## src/rtl/lift_pkg.sv

```systemverilog
// rtl/lift_pkg.sv - shared floor/state types and call-scan helpers for the lift controller
package lift_pkg;

    typedef logic [1:0] floor_t;

    localparam floor_t FLOOR_BOTTOM = 2'd0;
    localparam floor_t FLOOR_MIDDLE = 2'd1;
    localparam floor_t FLOOR_TOP    = 2'd2;

    typedef enum logic [2:0] {
        INIT,
        IDLE,
        MOVE_UP,
        MOVE_DOWN,
        DWELL,
        FAULT
    } state_t;

    // Any latched call strictly above floor f.
    function automatic logic calls_above(input logic [2:0] pend, input floor_t f);
        logic r;
        case (f)
            FLOOR_BOTTOM: r = pend[2] | pend[1];
            FLOOR_MIDDLE: r = pend[2];
            default:      r = 1'b0;
        endcase
        return r;
    endfunction

    // Any latched call strictly below floor f.
    function automatic logic calls_below(input logic [2:0] pend, input floor_t f);
        logic r;
        case (f)
            FLOOR_TOP:    r = pend[1] | pend[0];
            FLOOR_MIDDLE: r = pend[0];
            default:      r = 1'b0;
        endcase
        return r;
    endfunction

endpackage

```

## src/rtl/lift_sync.sv

```systemverilog
// rtl/lift_sync.sv - multi-stage input synchroniser, resets to all-ones (inactive for active-low inputs)
//
// Ports:
//   clock  in        rising-edge clock
//   reset  in        synchronous, active-high; loads all stages with ones
//   d      in  W     asynchronous inputs
//   q      out W     inputs delayed by STAGES clocks
module lift_sync #(
    parameter int WIDTH  = 1,
    parameter int STAGES = 2
) (
    input  logic             clock,
    input  logic             reset,
    input  logic [WIDTH-1:0] d,
    output logic [WIDTH-1:0] q
);

    logic [WIDTH-1:0] stage_q [STAGES];
    logic [WIDTH-1:0] stage_d [STAGES];

    always_comb begin
        stage_d[0] = d;
        for (int i = 1; i < STAGES; i++) begin
            stage_d[i] = stage_q[i-1];
        end
    end

    always_ff @(posedge clock) begin
        for (int i = 0; i < STAGES; i++) begin
            if (reset) begin
                stage_q[i] <= '1;
            end else begin
                stage_q[i] <= stage_d[i];
            end
        end
    end

    assign q = stage_q[STAGES-1];

endmodule

```

## src/rtl/lift_controller.sv

```systemverilog
// rtl/lift_controller.sv - three-floor lift controller: call latching, SCAN scheduling, motor and door timing
//
// Optional feature macro: LIFT_WATCHDOG_EN (movement watchdog and FAULT state)
//
// Ports:
//   clock         in       rising-edge clock
//   reset         in       synchronous, active-high
//   top           in       active-low, lift at floor 2
//   middle_plus   in       active-low upper middle sensor
//   middle_minus  in       active-low lower middle sensor
//   bottom        in       active-low, lift at floor 0
//   call0..call2  in       active-low call buttons (pulses allowed)
//   direction     out      1 = up, 0 = down
//   enable        out      active-low motor enable
//   floor         out [2]  last confirmed floor
//   pending       out [3]  latched calls, bit n = floor n
//   door_open     out      high during dwell
//   fault         out      watchdog fault
module lift_controller
    import lift_pkg::*;
#(
    parameter int DWELL_CYCLES = 50_000,
    parameter int SYNC_STAGES  = 2,
    parameter int WDOG_CYCLES  = 5_000_000
) (
    input  logic       clock,
    input  logic       reset,
    input  logic       top,
    input  logic       middle_plus,
    input  logic       middle_minus,
    input  logic       bottom,
    input  logic       call0,
    input  logic       call1,
    input  logic       call2,
    output logic       direction,
    output logic       enable,
    output logic [1:0] floor,
    output logic [2:0] pending,
    output logic       door_open,
    output logic       fault
);

    localparam int SYNC_N = (SYNC_STAGES < 2) ? 2 : SYNC_STAGES;
    localparam int DW     = (DWELL_CYCLES > 1) ? $clog2(DWELL_CYCLES) : 1;
    localparam logic [DW-1:0] DWELL_LOAD = DW'(DWELL_CYCLES - 1);

    // Input synchronisation and decode
    logic [6:0] raw_in;
    logic [6:0] sync_in;

    assign raw_in = {call2, call1, call0, bottom, middle_minus, middle_plus, top};

    lift_sync #(
        .WIDTH  (7),
        .STAGES (SYNC_N)
    ) u_sync (
        .clock (clock),
        .reset (reset),
        .d     (raw_in),
        .q     (sync_in)
    );

    logic       at0;
    logic       at1;
    logic       at2;
    logic       at_any;
    floor_t     at_floor;
    logic [2:0] calls;

    assign at2      = ~sync_in[0];
    // One middle sensor on its own means the car is between floors.
    assign at1      = ~sync_in[1] & ~sync_in[2];
    assign at0      = ~sync_in[3];
    assign calls    = ~sync_in[6:4];
    assign at_any   = at0 | at1 | at2;
    assign at_floor = at0 ? FLOOR_BOTTOM : (at2 ? FLOOR_TOP : FLOOR_MIDDLE);

    // State
    state_t        state_q,     state_d;
    logic          enable_q,    enable_d;
    logic          direction_q, direction_d;
    floor_t        floor_q,     floor_d;
    logic [2:0]    pending_q,   pending_d;
    logic          door_open_q, door_open_d;
    logic          last_up_q,   last_up_d;
    logic [DW-1:0] dwell_q,     dwell_d;
    logic          run;
    logic          want_up;
    logic          arrived;

`ifdef LIFT_WATCHDOG_EN
    localparam int WW = (WDOG_CYCLES > 1) ? $clog2(WDOG_CYCLES) : 1;
    localparam logic [WW-1:0] WDOG_LAST = WW'(WDOG_CYCLES - 1);

    logic [WW-1:0] wdog_q, wdog_d;
    logic          fault_q, fault_d;
`endif

    assign arrived = at_any && (at_floor != floor_q);

    always_comb begin
        state_d   = state_q;
        floor_d   = floor_q;
        last_up_d = last_up_q;
        dwell_d   = dwell_q;
        run       = 1'b0;
        want_up   = direction_q;

        case (state_q)
            INIT: begin
                run     = 1'b1;
                want_up = 1'b0;
                if (at_any) begin
                    floor_d = at_floor;
                    state_d = IDLE;
                    run     = 1'b0;
                end
            end

            IDLE: begin
                if (pending_q[floor_q]) begin
                    state_d = DWELL;
                end else if (last_up_q && calls_above(pending_q, floor_q)) begin
                    state_d = MOVE_UP;
                end else if (calls_below(pending_q, floor_q)) begin
                    state_d = MOVE_DOWN;
                end else if (calls_above(pending_q, floor_q)) begin
                    state_d = MOVE_UP;
                end
            end

            MOVE_UP: begin
                run       = 1'b1;
                want_up   = 1'b1;
                last_up_d = 1'b1;
                if (arrived) begin
                    floor_d = at_floor;
                end
                if (at2 || (arrived && pending_q[at_floor])) begin
                    state_d = DWELL;
                    run     = 1'b0;
                end
            end

            MOVE_DOWN: begin
                run       = 1'b1;
                want_up   = 1'b0;
                last_up_d = 1'b0;
                if (arrived) begin
                    floor_d = at_floor;
                end
                if (at0 || (arrived && pending_q[at_floor])) begin
                    state_d = DWELL;
                    run     = 1'b0;
                end
            end

            DWELL: begin
                // A fresh press for this floor keeps the door open instead of queueing.
                if (calls[floor_q]) begin
                    dwell_d = DWELL_LOAD;
                end else if (dwell_q == '0) begin
                    state_d = IDLE;
                end else begin
                    dwell_d = dwell_q - 1'b1;
                end
            end

            FAULT: begin
                state_d = FAULT;
            end

            default: begin
                state_d = INIT;
            end
        endcase

`ifdef LIFT_WATCHDOG_EN
        wdog_d = '0;
        if (state_q inside {INIT, MOVE_UP, MOVE_DOWN}) begin
            if ((floor_d != floor_q) || (state_d != state_q)) begin
                wdog_d = '0;
            end else if (wdog_q == WDOG_LAST) begin
                state_d = FAULT;
                run     = 1'b0;
            end else begin
                wdog_d = wdog_q + 1'b1;
            end
        end
        fault_d = (state_d == FAULT);
`endif

        if ((state_d == DWELL) && (state_q != DWELL)) begin
            dwell_d = DWELL_LOAD;
        end

        // Calls for the floor being dwelt at are absorbed, including on the entry cycle.
        pending_d = pending_q | calls;
        if (state_d == DWELL) begin
            pending_d[floor_d] = 1'b0;
        end

        door_open_d = (state_d == DWELL);

        // Direction only moves while the motor is off; the motor starts one cycle
        // later once direction already matches the wanted sense.
        direction_d = enable_q ? want_up : direction_q;
        enable_d    = ~(run && (direction_q == want_up));
    end

    always_ff @(posedge clock) begin
        if (reset) begin
            state_q     <= INIT;
            enable_q    <= 1'b1;
            direction_q <= 1'b0;
            floor_q     <= FLOOR_BOTTOM;
            pending_q   <= 3'b000;
            door_open_q <= 1'b0;
            last_up_q   <= 1'b1;
            dwell_q     <= '0;
`ifdef LIFT_WATCHDOG_EN
            wdog_q      <= '0;
            fault_q     <= 1'b0;
`endif
        end else begin
            state_q     <= state_d;
            enable_q    <= enable_d;
            direction_q <= direction_d;
            floor_q     <= floor_d;
            pending_q   <= pending_d;
            door_open_q <= door_open_d;
            last_up_q   <= last_up_d;
            dwell_q     <= dwell_d;
`ifdef LIFT_WATCHDOG_EN
            wdog_q      <= wdog_d;
            fault_q     <= fault_d;
`endif
        end
    end

    assign direction = direction_q;
    assign enable    = enable_q;
    assign floor     = floor_q;
    assign pending   = pending_q;
    assign door_open = door_open_q;

`ifdef LIFT_WATCHDOG_EN
    assign fault = fault_q;
`else
    // No watchdog in this build: fault is constant low.
    assign fault = 1'b0 && (WDOG_CYCLES > 0);
`endif

endmodule

```

## config.mk

```make
export PLATFORM = ihp-sg13g2
export DESIGN_NAME = lift_controller
export DESIGN_NICKNAME = d
export VERILOG_FILES = /design/src/rtl/lift_pkg.sv /design/src/rtl/lift_sync.sv /design/src/rtl/lift_controller.sv
export SDC_FILE = /design/constraint.sdc
export NUM_CORES = 1
export LEC_CHECK = 0
export BUFFER_PORTS_ARGS = -buffer_cell sg13g2_buf_2
export CAP_MARGIN = 20
export CORE_MARGIN = 20
export CORE_UTILIZATION = 60
export DETAILED_ROUTE_END_ITERATION = 16
export PLACE_DENSITY = 0.82
export SLEW_MARGIN = 10
export SYNTH_ARGS = -nofsm -noshare
export SYNTH_HDL_FRONTEND = slang
export SYNTH_SLANG_ARGS = --single-unit
```

## constraint.sdc

```tcl
create_clock -name clock -period 1.7 [get_ports clock]
set_input_delay 0.34 -clock clock [delete_from_list [all_inputs] [get_ports clock]]
set_output_delay 0.34 -clock clock [all_outputs]
set_load 0.05 [all_outputs]
```

Yosys cells after proc, flatten, opt, wreduce, memory -nomap -nowiden
Memory sizes are Yosys's and may differ from the RTL's.
Cells that the tools add are included.
{ "word_totals": {"input_bits": 9, "memories": 1, "mem_bits_ro": 0, "elab_cells": 112, "ff_bits": 28, "latch_bits": 0, "mem_bits_rw": 14, "out_inout_bits": 9} }
{ "memory_table": {"columns": ["name", "depth", "word_bits", "read_ports", "rd_ports_with_merged_regs", "write_ports", "line", "rtl"], "rows": [
  ["u_sync.stage_q", 2, 7, 2, 0, 2, "lift_sync.sv:18", "logic [WIDTH-1:0] stage_q [STAGES];"]
]} }
{ "classes": {"bitwise_logic": 16, "order_cmp": 4, "n_addsub": 1, "multipliers": 0, "n_mux": 50, "div": 0, "n_eq_ne": 13, "n_reduce_logical": 18, "n_shift": 0} }
{ "ops": {"columns": ["cell", "count"], "rows": [
  ["2-to-1 mux 16 bit", 4],
  ["2-to-1 mux 3 bit", 10],
  ["2-to-1 mux 1 bit", 19],
  ["one-hot mux 3 bit (6 select lines)", 1],
  ["zero test 16 bit", 1],
  ["subtractor 16 x 1 -> 16 bit (second input constant)", 1],
  ["2-to-1 mux 7 bit", 2],
  ["== test 3 bit (second input constant)", 3],
  ["less-than comparator 2 x 3 -> 1 bit (second input constant)", 3],
  ["2-to-1 mux 2 bit", 4],
  ["one-hot mux 1 bit (2 select lines)", 4],
  ["binary-select mux 1 bit (select 2 bit)", 3],
  ["== test 3 x 2 -> 1 bit (second input constant)", 2],
  ["logical AND 1 bit", 6],
  ["inverter 3 bit", 2],
  ["OR 1 bit", 6],
  ["OR reduction 2 bit", 3],
  ["inverter 1 bit", 5],
  ["one-hot mux 2 bit (2 select lines)", 1],
  ["AND reduction 2 bit", 2],
  ["nonzero test 2 bit", 2],
  ["AND 3 bit", 1],
  ["== test 3 x 1 -> 1 bit (second input constant)", 1],
  ["zero test 3 bit", 1],
  ["14 further kinds", 15]
]} }

Logic depth before layout (Yosys ltp)
{ "logic_depth": {"word_depth": 21, "mapped_depth": 9, "mapped_depth_nobuf": 6} }

Hierarchy
Synthesis repeated with hierarchy kept, for this count alone.
{ "unflattened": {"hier_cells": 254, "area_unflattened_um2": 4038.7} }
{ "by_module_without_submodules": {"columns": ["mod", "area_per_inst_um2", "cells_per_inst", "n_inst", "seq_area_each_um2"], "rows": [
  ["lift_controller", 3187.8, 224, 1, 1371.7],
  ["lift_sync", 851.0, 30, 1, 685.8]
]} }

Least setup slack after synthesis
OpenSTA, ideal clock, no wires.
{ "synth_path": {"kind": "register -> register", "from": "register floor_q[1] (netlist: floor[1])", "to": "register dwell_q[10]", "setup_ns": 0.139, "n_path_buf": 3, "period_less_slack_ns": 1.556, "required_ns": 1.561, "arrival_time_ns": 1.418, "stages_incl_launch_ff": 10, "setup_slack_ns": 0.144, "path_cell_list": "dfrbpq_1 buf_8 mux2_1 a221oi_1 nand2b_1 nand4_1 buf_2 and2_1 buf_4 a221oi_1"} }
{ "synth_between": {"elab_chain_len": 14, "word_cells_on_any_way": 38, "classes_between": "eq/ne (5); mux (24); reduce/logical (9)"} }
{ "synth_rtl": {"columns": ["element", "line", "rtl"], "rows": [
  ["start: declaration", "lift_controller.sv:82", "floor_t floor_q, floor_d;"],
  ["start signal: assignment", "lift_controller.sv:229", "floor_q <= floor_d;"],
  ["== test 2 x 1 -> 1 bit / zero test 2 bit (equally long branches)", "lift_pkg.sv:22, lift_pkg.sv:33", null],
  ["one-hot mux 1 bit (2 select lines)", "lift_pkg.sv:22", "case (f)"],
  ["2-to-1 mux 1 bit", "lift_controller.sv:125", "end else if (calls_below(pending_q, floor_q)) begin"],
  ["2-to-1 mux 1 bit", "lift_controller.sv:123", "end else if (last_up_q && calls_above(pending_q, floor_q)) begin"],
  ["2-to-1 mux 1 bit", "lift_controller.sv:121", "if (pending_q[floor_q]) begin"],
  ["2-to-1 mux 1 bit", "lift_controller.sv:109", "case (state_q)"],
  ["2-to-1 mux 3 bit", "lift_controller.sv:127", "end else if (calls_above(pending_q, floor_q)) begin"],
  ["2-to-1 mux 3 bit", "lift_controller.sv:125", null],
  ["2-to-1 mux 3 bit", "lift_controller.sv:123", null],
  ["2-to-1 mux 3 bit", "lift_controller.sv:121", null],
  ["one-hot mux 3 bit (6 select lines)", "lift_controller.sv:109", null],
  ["== test 3 bit", "lift_controller.sv:193", "if ((state_d == DWELL) && (state_q != DWELL)) begin"],
  ["logical AND 1 bit", "lift_controller.sv:193", null],
  ["OR reduction 2 bit (no line)", null, null],
  ["end signal: assignment", "lift_controller.sv:233", "dwell_q <= dwell_d;"],
  ["end: declaration", "lift_controller.sv:86", "logic [DW-1:0] dwell_q, dwell_d;"]
]} }
Several ways; a longest one is shown, not always the timed one. The select of a mux whose other input is x is not followed.
A chain may end at the register's enable or synchronous reset.

Final worst setup path
{ "layout_path": {"from": "register floor_q[1] (netlist: floor[1])", "to": "register dwell_q[7]"} }
The elaborated chain is that of the path after synthesis.

==> metrics.md <==
| Metric | Value |
|---|---|
| # diodes | `0` |
| Max clock buf depth | `2` |
| Int Power | `around 1.7 mW` |
| Remaining DRCs | `0` |
| Tap cells | `0` |
| Post-synthesis cell type count | `31` |
| Clk sinks | `42` |
| Worst endpoint data arrival time | `about 1.6 ns` |
| Die Ht | `124 um` |
| Critical path endpoint category | `flip-flop` |
| Synth top area cells | `dfrbpq_1 (49%), a221oi_1 (5.8%), a21oi_1 (3.9%)` |
| Fin crit share | `about 90%` |
| Syn Inst Count | `between 200 and 300` |
| Metal4 wire len | `364 um` |
| MaxCap Viol Count | `0` |
| Metal2 wire length | `approximately 3600 um` |
| Minimum clock period after layout | `about 1.5 ns` |
| Hold Path Class | `in -> reg` |
| Initial DRT Pass Iterations | `4` |
| CP Max Fanout | `8` |
| Delay-heaviest family, CP | `simple AND/OR/NAND/NOR gates` |
| I/O pin count | `18` |
| Net Sw Power | `0.446 mW` |
| WL Metal3 | `3120 um` |
| Slowest-stage cell, CP | `dfrbpq_1` |
| Setup Skew | `between 0.009 and 0.01 ns` |
| Flops & latches, synth | `between 40 and 50` |
| Grt ovf | `0` |
| Final WL | `around 7100 um` |
| Final nets | `approximately 350` |
| Reg power frac | `between 60 and 70%` |
| Lkg Pwr | `between 100 and 150 nW` |
| Crit path cell chain | `buf_1, nor2b_1, a221oi_1, nand2b_1, nand4_1, and2_2, buf_1, a221oi_1` |
| Layout Area Growth over Synthesis | `14.6%` |
| RD Place Congestion | `just under 0.5` |
| Clock power frac | `roughly 20%` |
| Die area | `approximately 15000 um^2` |
| CTS tree | `done` |
| Synth warnings | `1` |
| Core area | `~6600 um^2` |
| Cell Area, Synth | `about 4200 um^2` |
| CTS root buffer | `buf_4` |
| WL/cell | `between 20 and 25 um` |
| Worst Path Required | `~1.8 ns` |
| Max_slew headroom | `86.7%` |
| H-tree Lvls | `3` |
| Total Routing Usage GR | `about 6.7%` |
| Placed wire-length estimate | `between 5000 and 6000 um` |
| Clock-pin transition on the worst setup and hold timing paths | `around 0.05 ns` |
| IO buf count | `16` |
| Top FF cell, synth | `dfrbpq_1` |
| Largest stage delay, worst path | `around 0.25 ns` |
| Crit Path Class | `reg -> reg` |
| Layout cell share with drive strength beyond 1 | `a little under a tenth` |
| Fin cells | `about 340` |
| RSZ-0062 raised after global routing | `no` |
| Final instance area | `between 4000 and 5000 um^2` |
| Sum Neg Setup Slack | `0 ns` |
| Post-Place Cells | `about 330` |
| CP Launch Point | `floor[1]$_SDFF_PP0_` |
| Largest net degree at the start of global routing | `9` |
| CTS Hold Bufs | `0` |
| Global-route wire length before repair | `11900 um` |
| Crit start category | `flip-flop` |
| Final Hold Viols | `0` |
| Sequential cell area fraction in the yosys report | `48.7%` |
| Worst-Margin Slew | `about 0.33 ns` |
| Initial antenna violation count | `0` |
| Max Used Layer | `Metal4` |
| ANT nets after route | `0` |
| Comb power frac | `between 10% and 20%` |
| Power Total | `2.12 mW` |
| Most numerous cell in the Yosys netlist | `dfrbpq_1` |
| Worst flop-to-flop path startpoint | `floor[1]$_SDFF_PP0_` |
| P per Cell Area | `between 400 and 500 nW/um^2` |
| Worst Slack Setup Final | `roughly 0.17 ns` |
| Final Setup Violations | `0` |
| Starting Density | `between 60% and 70%` |
| DR vias | `roughly 2000` |
| Hold path startpoint | `bottom` |
| Synth top area share | `between 40 and 50%` |
| Skew-Pair Late Insertion Delay | `roughly 0.23 ns` |
| Die span in x | `about 120 um` |
| Max Clock Freq | `roughly 0.65 GHz` |
| Buf/Inv on CP | `2` |
| Mean post-synth cell area | `~16 um^2` |
| Final Max Slew Viols | `0` |
| Vias/cell | `between 5 and 6` |
| Num CTS Buffers | `9` |
| Top cell type by total area after synthesis | `dfrbpq_1` |
| Sw frac | `21.0%` |
| Post-DP Area | `approximately 4700 um^2` |
| Row count | `21` |
| Max-fanout violation count | `0` |
| Number of global-route vias before repair | `~2100` |
| Status | `finished, final reports clean` |
| Maximum vdd drop | `~4.9 mV` |
| Setup WS pre-CTS | `0.134 ns` |
| First-iteration detailed-routing DRC count | `about 110` |
[cell type report]
cell class,count,area [um^2]
Tie cell,43,312
Clock buffer,9,131
Clock inverter,6,32.7
Sequential cell,42,2060
Inverter,18,98.0
Fill cell,297,1790
Timing Repair Buffer,36,298
Multi-Input combinational cell,190,1910
[worst paths after layout]
kind                            slack [ns]  cells after the start                               to
worst min register to register        0.28                      1  u_sync.stage_q[1][4]$_SDFF_PP1_
worst max register to register        0.17                      8          dwell_q[7]$_SDFFE_PP0P_
worst min-delay path                  0.28                      2  u_sync.stage_q[0][3]$_SDFF_PP1_
worst max-delay path                  0.17                      8          dwell_q[7]$_SDFFE_PP0P_
[power groups by stage]
stage | sequential [mW] | clock, mW | combinational [mW]
final | 1.38 | 0.434 | 0.308
after global routing | 1.38 | 0.492 | 0.341
after CTS | 1.38 | 0.454 | 0.301
after detailed placement | 1.40 | 0 | 0.299
after global placement | 1.40 | 0 | 0.297
after floorplan | 1.41 | 0 | 0.232
[registers in the layout (all words and copies together), names as in the netlist]
name            count
enable              1
door_open           1
floor               2
last_up_q           1
u_sync.stage_q     14
pending             3
state_q             3
dwell_q            16
direction           1
[layer usage]
metal | vias up | track usage [%]
Metal4 | 0 | 0
Metal2 | 895 | 17.3
Metal5 | - | 0
Metal1 | 1077 | -
Metal3 | 61 | 10.5
[layout by cell type (no fill, tap or decap)]
cell type  Yosys  final
tiehi          1     42
nand2b_1      14     14
nor2_1        18     18
a22oi_1        3      3
and2_2         0      1
or3_1          1      1
a21o_1         3      3
a21oi_1       18     18
and2_1         7      6
buf_4          3      9
buf_2          3     20
o21ai_1       18     18
or4_1          3      3
nor4_1         8      8
tielo          1      1
mux2_1         4      4
nor3_1         5      5
and3_1         7      7
nand3b_1       1      1
nand4_1        4      4
nand3_1        9      9
buf_1          7     16
and4_1         2      2
nor2b_1       12     12
or2_1         18     18
inv_1         18     24
nand2_1       15     15
a221oi_1      17     17
xnor2_1        1      1
nor3_2         2      2
dfrbpq_1      42     42
[worst register-to-register path, stage delays in order, from the launching register on]
cell and delay, ns:
dfrbpq_1 0.25, buf_1 0.17, nor2b_1 0.08, a221oi_1 0.19
nand2b_1 0.12, nand4_1 0.16, and2_2 0.19, buf_1 0.10
a221oi_1 0.14
[kinds of logic (layout without fill, tap and decap cells)]
group | after synthesis | count (layout) | synth area share (%)
AO/OA/AOI/OAI | 59 | 59 | 15.2
multiplexers | 4 | 4 | 1.72
AND/OR/NAND/NOR | 126 | 126 | 27.9
other | 2 | 43 | 0.344
buffers and inverters | 32 | 69 | 5.75
XOR/XNOR | 1 | 1 | 0.344
flip-flops | 42 | 42 | 48.7
[metrics by stage]
stage	hold slack, ns	util, %
3_3_place_gp	0.268	70.5
6_report	0.278	73.0
4_1_cts	0.262	72.9
2_1_floorplan	0.266	-
3_5_place_dp	0.269	70.5
5_1_grt	0.255	73.0
[what timing repair did]
item | 4_1_cts | 5_1_grt
gates resized for setup | 0 | 3
setup buffers | 0 | 0
setup endpoints to repair | 0 | 4
Note: power is estimated with default switching activity, not from simulation.
